## config.mk

```make
export PLATFORM = ihp-sg13g2
export DESIGN_NAME = exp_seq_controller_flat
export DESIGN_NICKNAME = d
export VERILOG_FILES = /design/src/rtl/exp_seq_controller_if.sv /design/src/rtl/exp_seq_controller.sv /design/src/flat_wrapper.sv
export SDC_FILE = /design/constraint.sdc
export NUM_CORES = 1
export LEC_CHECK = 0
export BUFFER_PORTS_ARGS = -buffer_cell sg13g2_buf_2
export CAP_MARGIN = 20
export CORE_MARGIN = 20
export CORE_UTILIZATION = 50
export CTS_CLUSTER_DIAMETER = 200
export DETAILED_ROUTE_END_ITERATION = 8
export PLACE_DENSITY_LB_ADDON = 0.25
export SLEW_MARGIN = 20
export SYNTH_ARGS = -nofsm -noshare
export SYNTH_HDL_FRONTEND = slang
export SYNTH_SLANG_ARGS = --single-unit
```

## constraint.sdc

```tcl
create_clock -name clk -period 1.3 [get_ports clk]
set_input_delay 0.065 -clock clk [delete_from_list [all_inputs] [get_ports clk]]
set_output_delay 0.065 -clock clk [all_outputs]
set_load 0.05 [all_outputs]
```

## src/rtl/exp_seq_controller_if.sv

```systemverilog
// Bus between the exponential sequence controller and its surroundings:
// top-level go/status, datapath control strobes and operand/result memory ports.
interface exp_seq_controller_if #(
  parameter int ADDR_W = 4
);
  // Handshakes: go is a request seen only while idle (not queued); wrReq is
  // valid and stays high with a stable wrAddr until the cycle wrAck is high
  // (wrAck may arrive in the first wrReq cycle); expStart is a one-cycle pulse
  // answered by the level expDone, which only counts while the controller waits.
  logic              go;
  logic              expDone;
  logic              wrAck;
  logic              ld;
  logic              uiRegLd;
  logic              shEn;
  logic              expStart;
  logic [ADDR_W-1:0] rdAddr;
  logic [ADDR_W-1:0] wrAddr;
  logic              wrReq;
  logic              busy;
  logic              runDone;
  logic              err;

  modport master (
    input  go, expDone, wrAck,
    output ld, uiRegLd, shEn, expStart, rdAddr, wrAddr, wrReq, busy, runDone, err
  );

  modport slave (
    output go, expDone, wrAck,
    input  ld, uiRegLd, shEn, expStart, rdAddr, wrAddr, wrReq, busy, runDone, err
  );
endinterface

```

## src/rtl/exp_seq_controller.sv

```systemverilog
// Sequences N_ITEMS operands through load, pre-shift, exponential and write-back,
// with a done-timeout that flags err but still writes the item.
module exp_seq_controller #(
  parameter int N_ITEMS = 16,
  parameter int ADDR_W  = 4,
  parameter int SH_CNT  = 2,
  parameter int TMO_W   = 8
) (
  input  logic                 clk,
  input  logic                 rst,
  exp_seq_controller_if.master bus,
  output logic [2:0]           dbgState
);

  // IDLE is encoded as 0 so a debug probe reads 0 after reset.
  typedef enum logic [2:0] {
    IDLE  = 3'd0,
    LOAD  = 3'd1,
    SHIFT = 3'd2,
    START = 3'd3,
    WAIT  = 3'd4,
    WRITE = 3'd5,
    DONE  = 3'd6
  } stateT;

  localparam int SHW = (SH_CNT > 1) ? $clog2(SH_CNT) : 1;
  localparam logic [ADDR_W-1:0] LAST_ITEM = ADDR_W'(N_ITEMS - 1);
  localparam logic [SHW-1:0]    SH_LAST   = SHW'((SH_CNT > 0) ? SH_CNT - 1 : 0);
  // Trip on the cycle whose increment would make the counter all-ones.
  localparam logic [TMO_W-1:0]  TMO_TRIP  = TMO_W'((2 ** TMO_W) - 2);

  stateT             state;
  logic [ADDR_W-1:0] itemCnt;
  logic [SHW-1:0]    shCnt;
  logic [TMO_W-1:0]  tmoCnt;
  logic              ldR;
  logic              uiRegLdR;
  logic              shEnR;
  logic              expStartR;
  logic              wrReqR;
  logic              busyR;
  logic              runDoneR;
  logic              errR;

  always_ff @(posedge clk) begin
    if (rst) begin
      state     <= IDLE;
      itemCnt   <= '0;
      shCnt     <= '0;
      tmoCnt    <= '0;
      ldR       <= 1'b0;
      uiRegLdR  <= 1'b0;
      shEnR     <= 1'b0;
      expStartR <= 1'b0;
      wrReqR    <= 1'b0;
      busyR     <= 1'b0;
      runDoneR  <= 1'b0;
      errR      <= 1'b0;
    end else begin
      case (state)
        IDLE: begin
          if (bus.go) begin
            state    <= LOAD;
            ldR      <= 1'b1;
            uiRegLdR <= 1'b1;
            busyR    <= 1'b1;
            itemCnt  <= '0;
            errR     <= 1'b0;
          end
        end
        LOAD: begin
          ldR      <= 1'b0;
          uiRegLdR <= 1'b0;
          if (SH_CNT > 0) begin
            state <= SHIFT;
            shEnR <= 1'b1;
            shCnt <= '0;
          end else begin
            state     <= START;
            expStartR <= 1'b1;
          end
        end
        SHIFT: begin
          if (shCnt == SH_LAST) begin
            state     <= START;
            shEnR     <= 1'b0;
            expStartR <= 1'b1;
          end else begin
            shCnt <= shCnt + 1'b1;
          end
        end
        START: begin
          expStartR <= 1'b0;
          tmoCnt    <= '0;
          state     <= WAIT;
        end
        WAIT: begin
          tmoCnt <= tmoCnt + 1'b1;
          // A done arriving on the trip cycle wins over the timeout.
          if (bus.expDone) begin
            state  <= WRITE;
            wrReqR <= 1'b1;
          end else if (tmoCnt == TMO_TRIP) begin
            state  <= WRITE;
            wrReqR <= 1'b1;
            errR   <= 1'b1;
          end
        end
        WRITE: begin
          if (bus.wrAck) begin
            wrReqR <= 1'b0;
            if (itemCnt == LAST_ITEM) begin
              state    <= DONE;
              runDoneR <= 1'b1;
            end else begin
              itemCnt  <= itemCnt + 1'b1;
              state    <= LOAD;
              ldR      <= 1'b1;
              uiRegLdR <= 1'b1;
            end
          end
        end
        DONE: begin
          runDoneR <= 1'b0;
          busyR    <= 1'b0;
          state    <= IDLE;
        end
        default: begin
          state     <= IDLE;
          ldR       <= 1'b0;
          uiRegLdR  <= 1'b0;
          shEnR     <= 1'b0;
          expStartR <= 1'b0;
          wrReqR    <= 1'b0;
          busyR     <= 1'b0;
          runDoneR  <= 1'b0;
        end
      endcase
    end
  end

  assign bus.ld       = ldR;
  assign bus.uiRegLd  = uiRegLdR;
  assign bus.shEn     = shEnR;
  assign bus.expStart = expStartR;
  assign bus.rdAddr   = itemCnt;
  assign bus.wrAddr   = itemCnt;
  assign bus.wrReq    = wrReqR;
  assign bus.busy     = busyR;
  assign bus.runDone  = runDoneR;
  assign bus.err      = errR;
  assign dbgState     = state;

endmodule
```

## src/flat_wrapper.sv

```systemverilog
// flat-port wrapper written by rule: the top's interface ports become plain ports
module exp_seq_controller_flat 
#(
  parameter int N_ITEMS = 16,
  parameter int ADDR_W  = 4,
  parameter int SH_CNT  = 2,
  parameter int TMO_W   = 8
)
  (clk, rst, dbgState, bus_go, bus_expDone, bus_wrAck, bus_ld, bus_uiRegLd, bus_shEn, bus_expStart, bus_rdAddr, bus_wrAddr, bus_wrReq, bus_busy, bus_runDone, bus_err);
  exp_seq_controller_if #(.ADDR_W(ADDR_W)) bus_i ();
  input  logic clk;
  input  logic rst;
  output logic [2:0] dbgState;
  input wire logic [$bits(bus_i.go)-1:0] bus_go;
  input wire logic [$bits(bus_i.expDone)-1:0] bus_expDone;
  input wire logic [$bits(bus_i.wrAck)-1:0] bus_wrAck;
  output wire logic [$bits(bus_i.ld)-1:0] bus_ld;
  output wire logic [$bits(bus_i.uiRegLd)-1:0] bus_uiRegLd;
  output wire logic [$bits(bus_i.shEn)-1:0] bus_shEn;
  output wire logic [$bits(bus_i.expStart)-1:0] bus_expStart;
  output wire logic [$bits(bus_i.rdAddr)-1:0] bus_rdAddr;
  output wire logic [$bits(bus_i.wrAddr)-1:0] bus_wrAddr;
  output wire logic [$bits(bus_i.wrReq)-1:0] bus_wrReq;
  output wire logic [$bits(bus_i.busy)-1:0] bus_busy;
  output wire logic [$bits(bus_i.runDone)-1:0] bus_runDone;
  output wire logic [$bits(bus_i.err)-1:0] bus_err;
  assign bus_i.go = bus_go;
  assign bus_i.expDone = bus_expDone;
  assign bus_i.wrAck = bus_wrAck;
  assign bus_ld = bus_i.ld;
  assign bus_uiRegLd = bus_i.uiRegLd;
  assign bus_shEn = bus_i.shEn;
  assign bus_expStart = bus_i.expStart;
  assign bus_rdAddr = bus_i.rdAddr;
  assign bus_wrAddr = bus_i.wrAddr;
  assign bus_wrReq = bus_i.wrReq;
  assign bus_busy = bus_i.busy;
  assign bus_runDone = bus_i.runDone;
  assign bus_err = bus_i.err;
  exp_seq_controller #(.N_ITEMS(N_ITEMS), .ADDR_W(ADDR_W), .SH_CNT(SH_CNT), .TMO_W(TMO_W)) u_core (.clk(clk), .rst(rst), .bus(bus_i), .dbgState(dbgState));
endmodule
```

==> results.md, run 1 <==
- Most frequent cells in the layout: buf_2 (30), dfrbpq_1 (23), tiehi (23)
- Total grt overflow: 0
- Worst-case register-to-register setup slack: 0.13 ns
- Final setup violating endpoints: 0
- CORE AREA: 4410 µm²
- Clk Latency, worst-skew pair: 0.21 ns
- DRT Pass-1 Iters: 4
- Clock tree from TritonCTS: done
- Post-layout min period: 1.17 ns
- Status: complete, no violations
- Fmax: 851 MHz
- Synthesized area per cell: 14.8 µm²
- Crit path from: u_core.dbgState[1]$_SDFFE_PP0P_
- First-pass GRT wire length: 7360 µm
- Cell Area, Placed: 2750 µm²
- Share of the synthesized area in the top cell type: 0.472
- Crit path launch type: flop
- Crit end category: flop
- Max Fanout on Critical Path: 7
- P_leak: 109 nW
- Metal3 wire length: 1850 µm
- Post-Syn Instances: 161
- Die Area: 11,900 µm²
- WL Metal4: 175 µm
- Critical Path RT: 1.36 ns
- Most common cell after layout, fill and taps aside: buf_2
- Largest area contributor in the netlist: dfrbpq_1
- Layout cell share with drive strength beyond 1: 0.150
- Detail Route Antenna Nets: 0
- Slew headroom: 0.913
- Post-synth cell types: 26
- Nets: 220
- Final hold vios: 0
- Initial antenna violation count: 0
- Starting density of the core: 0.542
- Tap Count: 0
- WL final: 4500 µm
- Largest net degree at the start of global routing: 9
- Final WS setup: 0.125 ns
- Root Buffer: buf_2
- Die Ht: 109 µm
- FF-to-FF Start: u_core.dbgState[1]$_SDFFE_PP0P_
- Io pins: 24
- Final Power: 1.53 mW
- Avg WL per Cell: 21.0 µm
- IO Port Bufs: 23
- Vias in the first global route: 1,249
- Setup crit end: u_core.bus.rdAddr[1]$_SDFFE_PP0P_
- Power density over the cells: 543 nW/µm²
- Clock Sink Count: 23
- Max Cap Violations: 0
- Worst reg2reg path depth: 6
- Max-fanout violation count: 0
- Final Cycle Share: 0.904
- Clock slew at reported path FFs: 0.08 ns
- Place WS: 0.159 ns
- Syn-to-layout area delta: 18.1%
- Main flop type after synthesis: dfrbpq_1
- Die X: 109 µm
- Unrepaired setup endpoints after global routing: no
- Fillers: 242
- Final GP Congestion: 0.515
- Final slew viol count: 0
- Total Negative Setup Slacks: 0 ns
- Yosys warnings: 1
- Post-route cell area: 2820 µm²
- VDD IR-drop max: 4.10 mV
- Hold Crit Class: input port to flop
- Remaining DRCs: 0
- Storage element area: 1130 µm²
- Critical setup path kind: flop to flop
- Vias: 1,303
- Total GRT Usage: 0.0539
- Sequential fraction of the synthesis area: 0.472
- Cell Area, Synth: 2390 µm²
- Slew @ Worst Pin: 0.218 ns
- Clock Path Buffers: 2
- Iteration-0 DRC Markers: 93
- Worst endpoint data arrival time: 1.23 ns
- Synth top area cells: dfrbpq_1 (47%), a21oi_1 (8.4%), o21ai_1 (5.7%), nor2_1 (4.3%), nor2b_1 (3.4%)
- #FFs+latches synth: 23
- DRT Metal2 WL: 2470 µm
- CTS buffer count: 5
- Number of cell rows: 17
- Setup Skew: 0.0173 ns
- Dpl hpwl: 3650 µm
- Multi-input logic area: 1100 µm²
- Worst flop-to-flop path endpoint: u_core.bus.rdAddr[1]$_SDFFE_PP0P_
- H-tree depth: 2
- Vias per inst: 6.09
- Ant diodes: 0
## synthesized netlist by cell type, drive strengths merged, types with 3 or more instances
master	n
dfrbpq	23
a21oi	22
nor2	15
o21ai	15
buf	13
inv	9
nor2b	9
nor3	7
nand2	6
nand4	6
a22oi	5
nand3	5
nand3b	4
or2	4
a221oi	3
and3	3
nand2b	3
nor4	3
## cell families after synthesis
logic type / after synthesis / share of synthesized area
simple gates: 67 / 0.260
xor+xnor: 3 / 0.0182
buf+inv: 22 / 0.0653
other cells: 1 / 0.00304
flops: 23 / 0.472
compound gates: 45 / 0.181
## critical path, cell delays in order, from the launching register on
cell and delay, ns:
dfrbpq_1 0.25, buf_2 0.14, nor2_2 0.11, and3_1 0.19, nand2b_1 0.11, nand4_1 0.13, a21oi_1 0.10
## worst min-delay path by stage
| stage | from | endpoint | slack [ns] | depth (start not counted) |
|---|---|---|---|---|
| 2_1_floorplan | rst | u_core.bus.shEn$_SDFFE_PP0P_ | 0.13 | 1 |
| 3_3_place_gp | rst | u_core.bus.expStart$_SDFFE_PP0P_ | 0.22 | 2 |
| 3_5_place_dp | rst | u_core.bus.expStart$_SDFFE_PP0P_ | 0.22 | 2 |
| 4_1_cts | rst | u_core.bus.expStart$_SDFFE_PP0P_ | 0.009 | 2 |
| 5_1_grt | bus_wrAck | u_core.bus.runDone$_SDFFE_PP0P_ | 0.06 | 3 |
| 6_report | bus_wrAck | u_core.bus.runDone$_SDFFE_PP0P_ | 0.08 | 3 |
## power by group
group	total, mW	internal [mW]	switching (mW)
logic	0.282	0.0963	0.186
clock network	0.231	0.0796	0.152
registers	1.02	0.994	0.0255
total	1.53	1.17	0.363
## through the flow
step / util / std cells / hold slack, ns
6_report: 0.640 / 214 / 0.0766
5_1_grt: 0.640 / 214 / 0.0551
4_1_cts: 0.636 / 213 / 0.00858
3_5_place_dp: 0.624 / 207 / 0.220
3_3_place_gp: 0.624 / 207 / 0.222
2_1_floorplan: - / 183 / 0.126
## area by class of cell
class	instances	share of cell area
clock buffers	5	0.0161
clock inverters	1	0.00193
inverters	9	0.0174
multi-input cells	115	0.389
flip-flops and latches	23	0.399
tie cells	23	0.0591
repair buffers	38	0.117
## per-layer routing
metal   GRT usage  up-vias  share of wire
Metal5          0        -              0
Metal4          0        0          0.039
Metal3     0.0803       35           0.41
Metal2      0.143      604           0.55
Metal1          -      664              -
## state kept, by name, summed over array words and instances, names as in the netlist
signal / cells
u_core.bus.runDone: 1
u_core.bus.rdAddr: 4
u_core.tmoCnt: 8
u_core.bus.expStart: 1
u_core.shCnt: 1
u_core.bus.busy: 1
u_core.bus.err: 1
u_core.bus.shEn: 1
u_core.bus.uiRegLd: 1
u_core.bus.wrReq: 1
u_core.dbgState: 3
## repair_timing
action | in CTS | in global routing
setup buffers | 0 | 0
endpoints found under the hold margin | 0 | 1
hold buffers | 0 | 1
setup endpoints to repair | 0 | 1
resized for setup | 0 | 1
No activity file was read; power rests on OpenSTA's default activity.
==> inputs of run 2 (changes only) <==
Clock period 1.3 ns to 1.5 ns, I/O delays scaled along.
==> run 2 against run 1 <==
Clock power down 18%. Die area unchanged. Critical path type unchanged. Sequential power is 13% lower. Design area is 0.64% lower. Hold slack improved by 0.028 ns. Register-to-register slack improved by 0.15 ns. Non-clock buffer count down 2. Largest cell class unchanged.
==> results.md, run 2 (synthesized netlist as in run 1, its figures left out) <==
- Status: complete, no violations
- Post-layout min period: 1.22 ns (+0.0459 ns)
- Number of cell rows: 17 (unchanged)
- Most frequent cells in the layout: buf_2 (28), dfrbpq_1 (23), tiehi (23)
- Net Sw Power: 307 µW (-16%)
- Setup Skew: 0.00551 ns (-0.0118 ns)
- Tap Count: 0 (unchanged)
- WL final: 4550 µm (+1.2%)
- CORE AREA: 4410 µm² (unchanged)
- Finished Layout Cells: 212 (-0.93%)
- Nets: 218 (-0.91%)
- WL Metal4: 169 µm (-3.4%)
- Flop pwr share: 0.669 (+0.004)
- Power density over the cells: 470 nW/µm² (-13%)
- Hold Crit Class: input port to flop
- Die X: 109 µm (unchanged)
- Io pins: 24 (unchanged)
- CTS buffer count: 5 (unchanged)
- Initial antenna violation count: 0 (unchanged)
- Clock Sink Count: 23 (unchanged)
- Final setup violating endpoints: 0 (unchanged)
- Largest register by flop count: u_core.tmoCnt
- Fmax: 819 MHz (-3.8%)
- Final hold vios: 0 (unchanged)
- Max-fanout violation count: 0 (unchanged)
- Die Area: 11,900 µm² (unchanged)
- Final slew viol count: 0 (unchanged)
- Remaining DRCs: 0 (unchanged)
- Largest net degree at the start of global routing: 9 (unchanged)
- Int Pwr: 1.01 mW (-13%)
- Starting density of the core: 0.542 (unchanged)
- P_leak: 113 nW (+3.3%)
- Placed insts: 205 (-0.97%)
- Critical Path RT: 1.58 ns (+0.22 ns)
- Total Negative Setup Slacks: 0 ns (unchanged)
- Fillers: 230 (-5.0%)
- Root Buffer: buf_2
- Metal3 wire length: 1790 µm (-3.3%)
- Total grt overflow: 0 (unchanged)
- Final Cycle Share: 0.814 (-0.0899)
- Max Fanout on Critical Path: 8 (+1)
- Most common cell after layout, fill and taps aside: buf_2
- Final GP Congestion: 0.522 (+1.5%)
- Clock slew at reported path FFs: 0.07 ns (about the same)
- Critical setup path kind: flop to flop
- DRT Metal2 WL: 2600 µm (+5.0%)
- Iteration-0 DRC Markers: 104 (+12%)
- VDD IR-drop max: 2.71 mV (-34%)
- Syn-to-layout area delta: 17.4%
- Sw frac: 0.233 (-0.00431)
- Detail Route Antenna Nets: 0 (unchanged)
- Dpl hpwl: 3660 µm (+0.27%)
- First-pass GRT wire length: 7420 µm (+0.88%)
- Clock tree from TritonCTS: done
- Worst endpoint data arrival time: 1.30 ns (+0.07 ns)
- IO Port Bufs: 23 (unchanged)
- Unrepaired setup endpoints after global routing: no
- Vias: 1,263 (-3.1%)
- Slew @ Worst Pin: 0.340 ns (+0.122 ns)
- Largest register FFs: 8 (unchanged)
- Vias in the first global route: 1,214 (-2.8%)
- Comb pwr share: 0.187 (+0.003)
- Crit path launch type: flop
- DRT Pass-1 Iters: 4 (unchanged)
- Slew headroom: 0.865 (-0.0486)
- Die Ht: 109 µm (unchanged)
- H-tree depth: 2 (unchanged)
- Avg WL per Cell: 21.5 µm (+2.2%)
- Total GRT Usage: 0.0553 (+0.00146)
- Clk Latency, worst-skew pair: 0.20 ns (about the same)
- Crit end category: flop
- Layout cell share with drive strength beyond 1: 0.142 (-0.00802)
- Ant diodes: 0 (unchanged)
- Max Cap Violations: 0 (unchanged)
- Clock Path Buffers: 2 (unchanged)
- Vias per inst: 5.96 (-2.2%)
- Clock power frac: 0.144 (-0.007)
[run 2: timing repair]
item                                   in CTS  in global routing
setup buffers                               0                  0
resized for setup                           0                  0
hold buffers                                0                  1
endpoints found under the hold margin       0                  1
[run 2: final cells by class]
cell class | instances | area (µm²) | area share
tie cells | 23 | 167 | 0.0595
clock inverters | 1 | 5.44 | 0.00194
flip-flops and latches | 23 | 1130 | 0.402
multi-input cells | 115 | 1100 | 0.392
inverters | 9 | 49.0 | 0.0175
clock buffers | 5 | 45.4 | 0.0162
repair buffers | 36 | 312 | 0.111
[run 2: worst max-delay path, stage by stage (launching register included)]
cell and delay, ns:
dfrbpq_1 0.23, buf_1 0.17, buf_1 0.15, nor2_1 0.06, a21oi_1 0.11, o21ai_1 0.15
o21ai_1 0.15, a21oi_1 0.09
[run 2: worst paths after layout]
| kind | end | cells past startpoint | slack (ns) | startpoint |
|---|---|---|---|---|
| worst max-delay path | u_core.dbgState[2]$_SDFFE_PP0P_ | 7 | 0.28 | u_core.dbgState[1]$_SDFFE_PP0P_ |
| worst min-delay path | u_core.bus.err$_SDFFE_PP0P_ | 4 | 0.10 | bus_expDone |
| worst max register to register | u_core.dbgState[2]$_SDFFE_PP0P_ | 7 | 0.28 | u_core.dbgState[1]$_SDFFE_PP0P_ |
| worst min register to register | u_core.bus.err$_SDFFE_PP0P_ | 2 | 0.30 | u_core.bus.err$_SDFFE_PP0P_ |
[run 2: stage by stage]
| stage | setup WS [ns] | hold WS (ns) | util | power, mW | area, µm² |
|---|---|---|---|---|---|
| after floorplan | 0.345 | 0.136 | - | 1.08 | 2550 |
| after global routing | 0.189 | 0.109 | 0.636 | 1.37 | 2810 |
| after global placement | 0.406 | 0.213 | 0.621 | 1.14 | 2740 |
| after detailed placement | 0.306 | 0.217 | 0.621 | 1.14 | 2740 |
| after CTS | 0.283 | 0.00296 | 0.632 | 1.32 | 2790 |
| final | 0.280 | 0.105 | 0.636 | 1.32 | 2810 |
[run 2: metal layers]
metal,up-vias,GRT usage,part of all wire
Metal5,-,0,0
Metal4,0,0,0.037
Metal3,43,0.0758,0.39
Metal2,562,0.156,0.57
Metal1,658,-,-
[run 2: power groups by stage]
stage / combinational (mW) / sequential [mW] / clock (mW)
floorplan: 0.142 / 0.937 / 0
global placement: 0.239 / 0.897 / 0
detailed placement: 0.242 / 0.898 / 0
CTS: 0.243 / 0.881 / 0.199
global route: 0.268 / 0.881 / 0.221
finish: 0.247 / 0.883 / 0.190
==> inputs of run 3 (changes only) <==
Clock period 1.5 ns to 1.1 ns, I/O delays scaled along.
==> run 3 against run 2 <==
Clock-buffer cell count grew 2. First-iteration DRC count grew 33%. Via count grew 6.7%. Sequential share of layout area shrank 2.3 points. Setup slack lost 0.22 ns. Clock skew grew 0.0089 ns. Utilization grew 4.6 points. Die area is the same. Combinational power grew 49%. Sequential power grew 37%. Routed wire length grew 4.7%.
==> results.md, run 3 (synthesized netlist as in run 1, its figures left out) <==
- IO Port Bufs: 23 (unchanged)
- Number of cell rows: 17 (unchanged)
- Die Ht: 109 µm (unchanged)
- Iteration-0 DRC Markers: 138 (+33%)
- Tap Count: 0 (unchanged)
- Crit path from: u_core.dbgState[1]$_SDFFE_PP0P_
- Vias: 1,348 (+6.7%)
- Max-fanout violation count: 0 (unchanged)
- Flop pwr share: 0.643 (-0.026)
- Initial antenna violation count: 0 (unchanged)
- Hold Crit Class: input port to flop
- Setup crit end: u_core.dbgState[0]$_SDFFE_PP0P_
- Root Buffer: buf_2
- Clock power frac: 0.162 (+0.018)
- P_leak: 102 nW (-9.3%)
- Final GP Congestion: 0.512 (-2.0%)
- First-pass GRT wire length: 7360 µm (-0.88%)
- Critical Path RT: 1.18 ns (-0.40 ns)
- Detail Route Antenna Nets: 0 (unchanged)
- Worst path top cell family by delay: compound AO/OA/AOI/OAI gates
- Avg WL per Cell: 20.4 µm (-5.1%)
- Status: complete, no violations
- Hold Path Origin: rst
- Comb pwr share: 0.195 (+0.008)
- Most frequent cells in the layout: buf_1 (32), buf_2 (30), tiehi (23)
- VDD IR-drop max: 9.33 mV (+240%)
- Fmax: 959 MHz (+17%)
- Slowest CP cell: dfrbpq_2
- Metal3 wire length: 1780 µm (-0.17%)
- Crit path cell chain: buf_2, nor2_1, a21oi_2, o21ai_1, o21ai_1, nor2b_1
- Clk Latency, worst-skew pair: 0.22 ns (+0.02 ns)
- Syn-to-layout area delta: 25.8%
- Clock Path Buffers: 2 (unchanged)
- Worst endpoint data arrival time: 1.12 ns (-0.18 ns)
- WL final: 4770 µm (+4.7%)
- Final WS setup: 0.0577 ns (-0.222 ns)
- Die Area: 11,900 µm² (unchanged)
- Worst reg2reg path depth: 6 (-1)
- Vias in the first global route: 1,217 (+0.25%)
- CTS buffer count: 5 (unchanged)
- Hold-fix buffer count after cts: 0 (unchanged)
- Total grt overflow: 0 (unchanged)
- Worst flop-to-flop path endpoint: u_core.dbgState[0]$_SDFFE_PP0P_
- Final slew viol count: 0 (unchanged)
- Setup Skew: 0.0144 ns (+0.00894 ns)
- Layout cell share with drive strength beyond 1: 0.188 (+0.0465)
- Final setup violating endpoints: 0 (unchanged)
- Most common cell after layout, fill and taps aside: buf_1
- DRT Pass-1 Iters: 4 (unchanged)
- Critical setup path kind: flop to flop
- Max Cap Violations: 0 (unchanged)
- Stages on the worst setup path: 6 (-1)
- FF-to-FF Start: u_core.dbgState[1]$_SDFFE_PP0P_
- CP Buf/Inv Count: 1 (-1)
- Nets: 238 (+9.2%)
- Clock Sink Count: 23 (unchanged)
- Crit path launch type: flop
- Clock slew at reported path FFs: 0.07 ns (about the same)
- Remaining DRCs: 0 (unchanged)
- Final Power: 1.88 mW (+43%)
- Slew @ Worst Pin: 0.185 ns (-0.154 ns)
- Worst hold path depth: 2 (-2)
- Vias per inst: 5.76 (-3.3%)
- Die X: 109 µm (unchanged)
- Max Fanout on Critical Path: 7 (-1)
- Final Cycle Share: 0.948 (+0.134)
- Int Pwr: 1.42 mW (+41%)
- Sw frac: 0.243 (+0.0101)
- H-tree depth: 2 (unchanged)
- Crit end category: flop
- Worst-case register-to-register setup slack: 0.06 ns (-0.22 ns)
- Post-layout min period: 1.04 ns (-0.178 ns)
- CORE AREA: 4410 µm² (unchanged)
- Total GRT Usage: 0.0548 (-0.000515)
- Io pins: 24 (unchanged)
- CP most frequent cell: o21ai_1
- Starting density of the core: 0.542 (unchanged)
- Dpl hpwl: 3650 µm (-0.22%)
- Final hold vios: 0 (unchanged)
- Clock tree from TritonCTS: done
- DRT Metal2 WL: 2770 µm (+6.9%)
- Largest register FFs: 8 (unchanged)
- Largest register by flop count: u_core.tmoCnt
- Slew headroom: 0.926 (+0.0615)
- Critical Path Max Stage Delay: 0.24 ns (about the same)
- Power density over the cells: 626 nW/µm² (+33%)
- Ant diodes: 0 (unchanged)
- Top routing layer in use: Metal4
- Largest net degree at the start of global routing: 9 (unchanged)
- WL Metal4: 210 µm (+24%)
- Net Sw Power: 457 µW (+49%)
- Place WS: -0.00300 ns (-0.309 ns)
- Total Negative Setup Slacks: 0 ns (unchanged)
## run 3: worst min-delay path by stage
stage                                            end
floorplan               u_core.bus.shEn$_SDFFE_PP0P_
global placement    u_core.bus.expStart$_SDFFE_PP0P_
detailed placement  u_core.bus.expStart$_SDFFE_PP0P_
CTS                 u_core.bus.expStart$_SDFFE_PP0P_
global route        u_core.bus.expStart$_SDFFE_PP0P_
finish              u_core.bus.expStart$_SDFFE_PP0P_
## run 3: repair_timing
item | in CTS | in global routing
pin swaps | 1 | 8
gates resized for setup | 0 | 9
endpoints found under the setup margin | 1 | 9
setup buffers | 1 | 10
## run 3: stage by stage
stage,utilization,hold slack [ns],area (µm²),cells
6_report,0.682,0.0196,3010,234
5_1_grt,0.682,0.0105,3010,234
3_3_place_gp,0.640,0.231,2820,215
3_5_place_dp,0.640,0.241,2820,215
2_1_floorplan,-,0.116,2560,183
4_1_cts,0.656,0.0213,2890,224
## run 3: area by class of cell
cell class,instances,area [µm²]
Sequential cell,23,1140
Fill cell,220,1400
Clock buffer,7,59.9
Tie cell,23,167
Inverter,9,49.0
Clock inverter,1,5.44
Multi-Input combinational cell,115,1130
Timing Repair Buffer,56,459
## run 3: power groups by stage
stage	Clock, mW	Sequential (mW)	Combinational [mW]
finish	0.305	1.21	0.367
global route	0.342	1.21	0.399
CTS	0.310	1.21	0.338
detailed placement	0	1.23	0.336
global placement	0	1.23	0.329
floorplan	0	1.28	0.193
## run 3: routing by layer
metal   vias to the layer above  GRT usage
Metal4                        0          0
Metal1                      704          -
Metal3                       50     0.0735
Metal2                      594      0.157
Metal5                        -          0
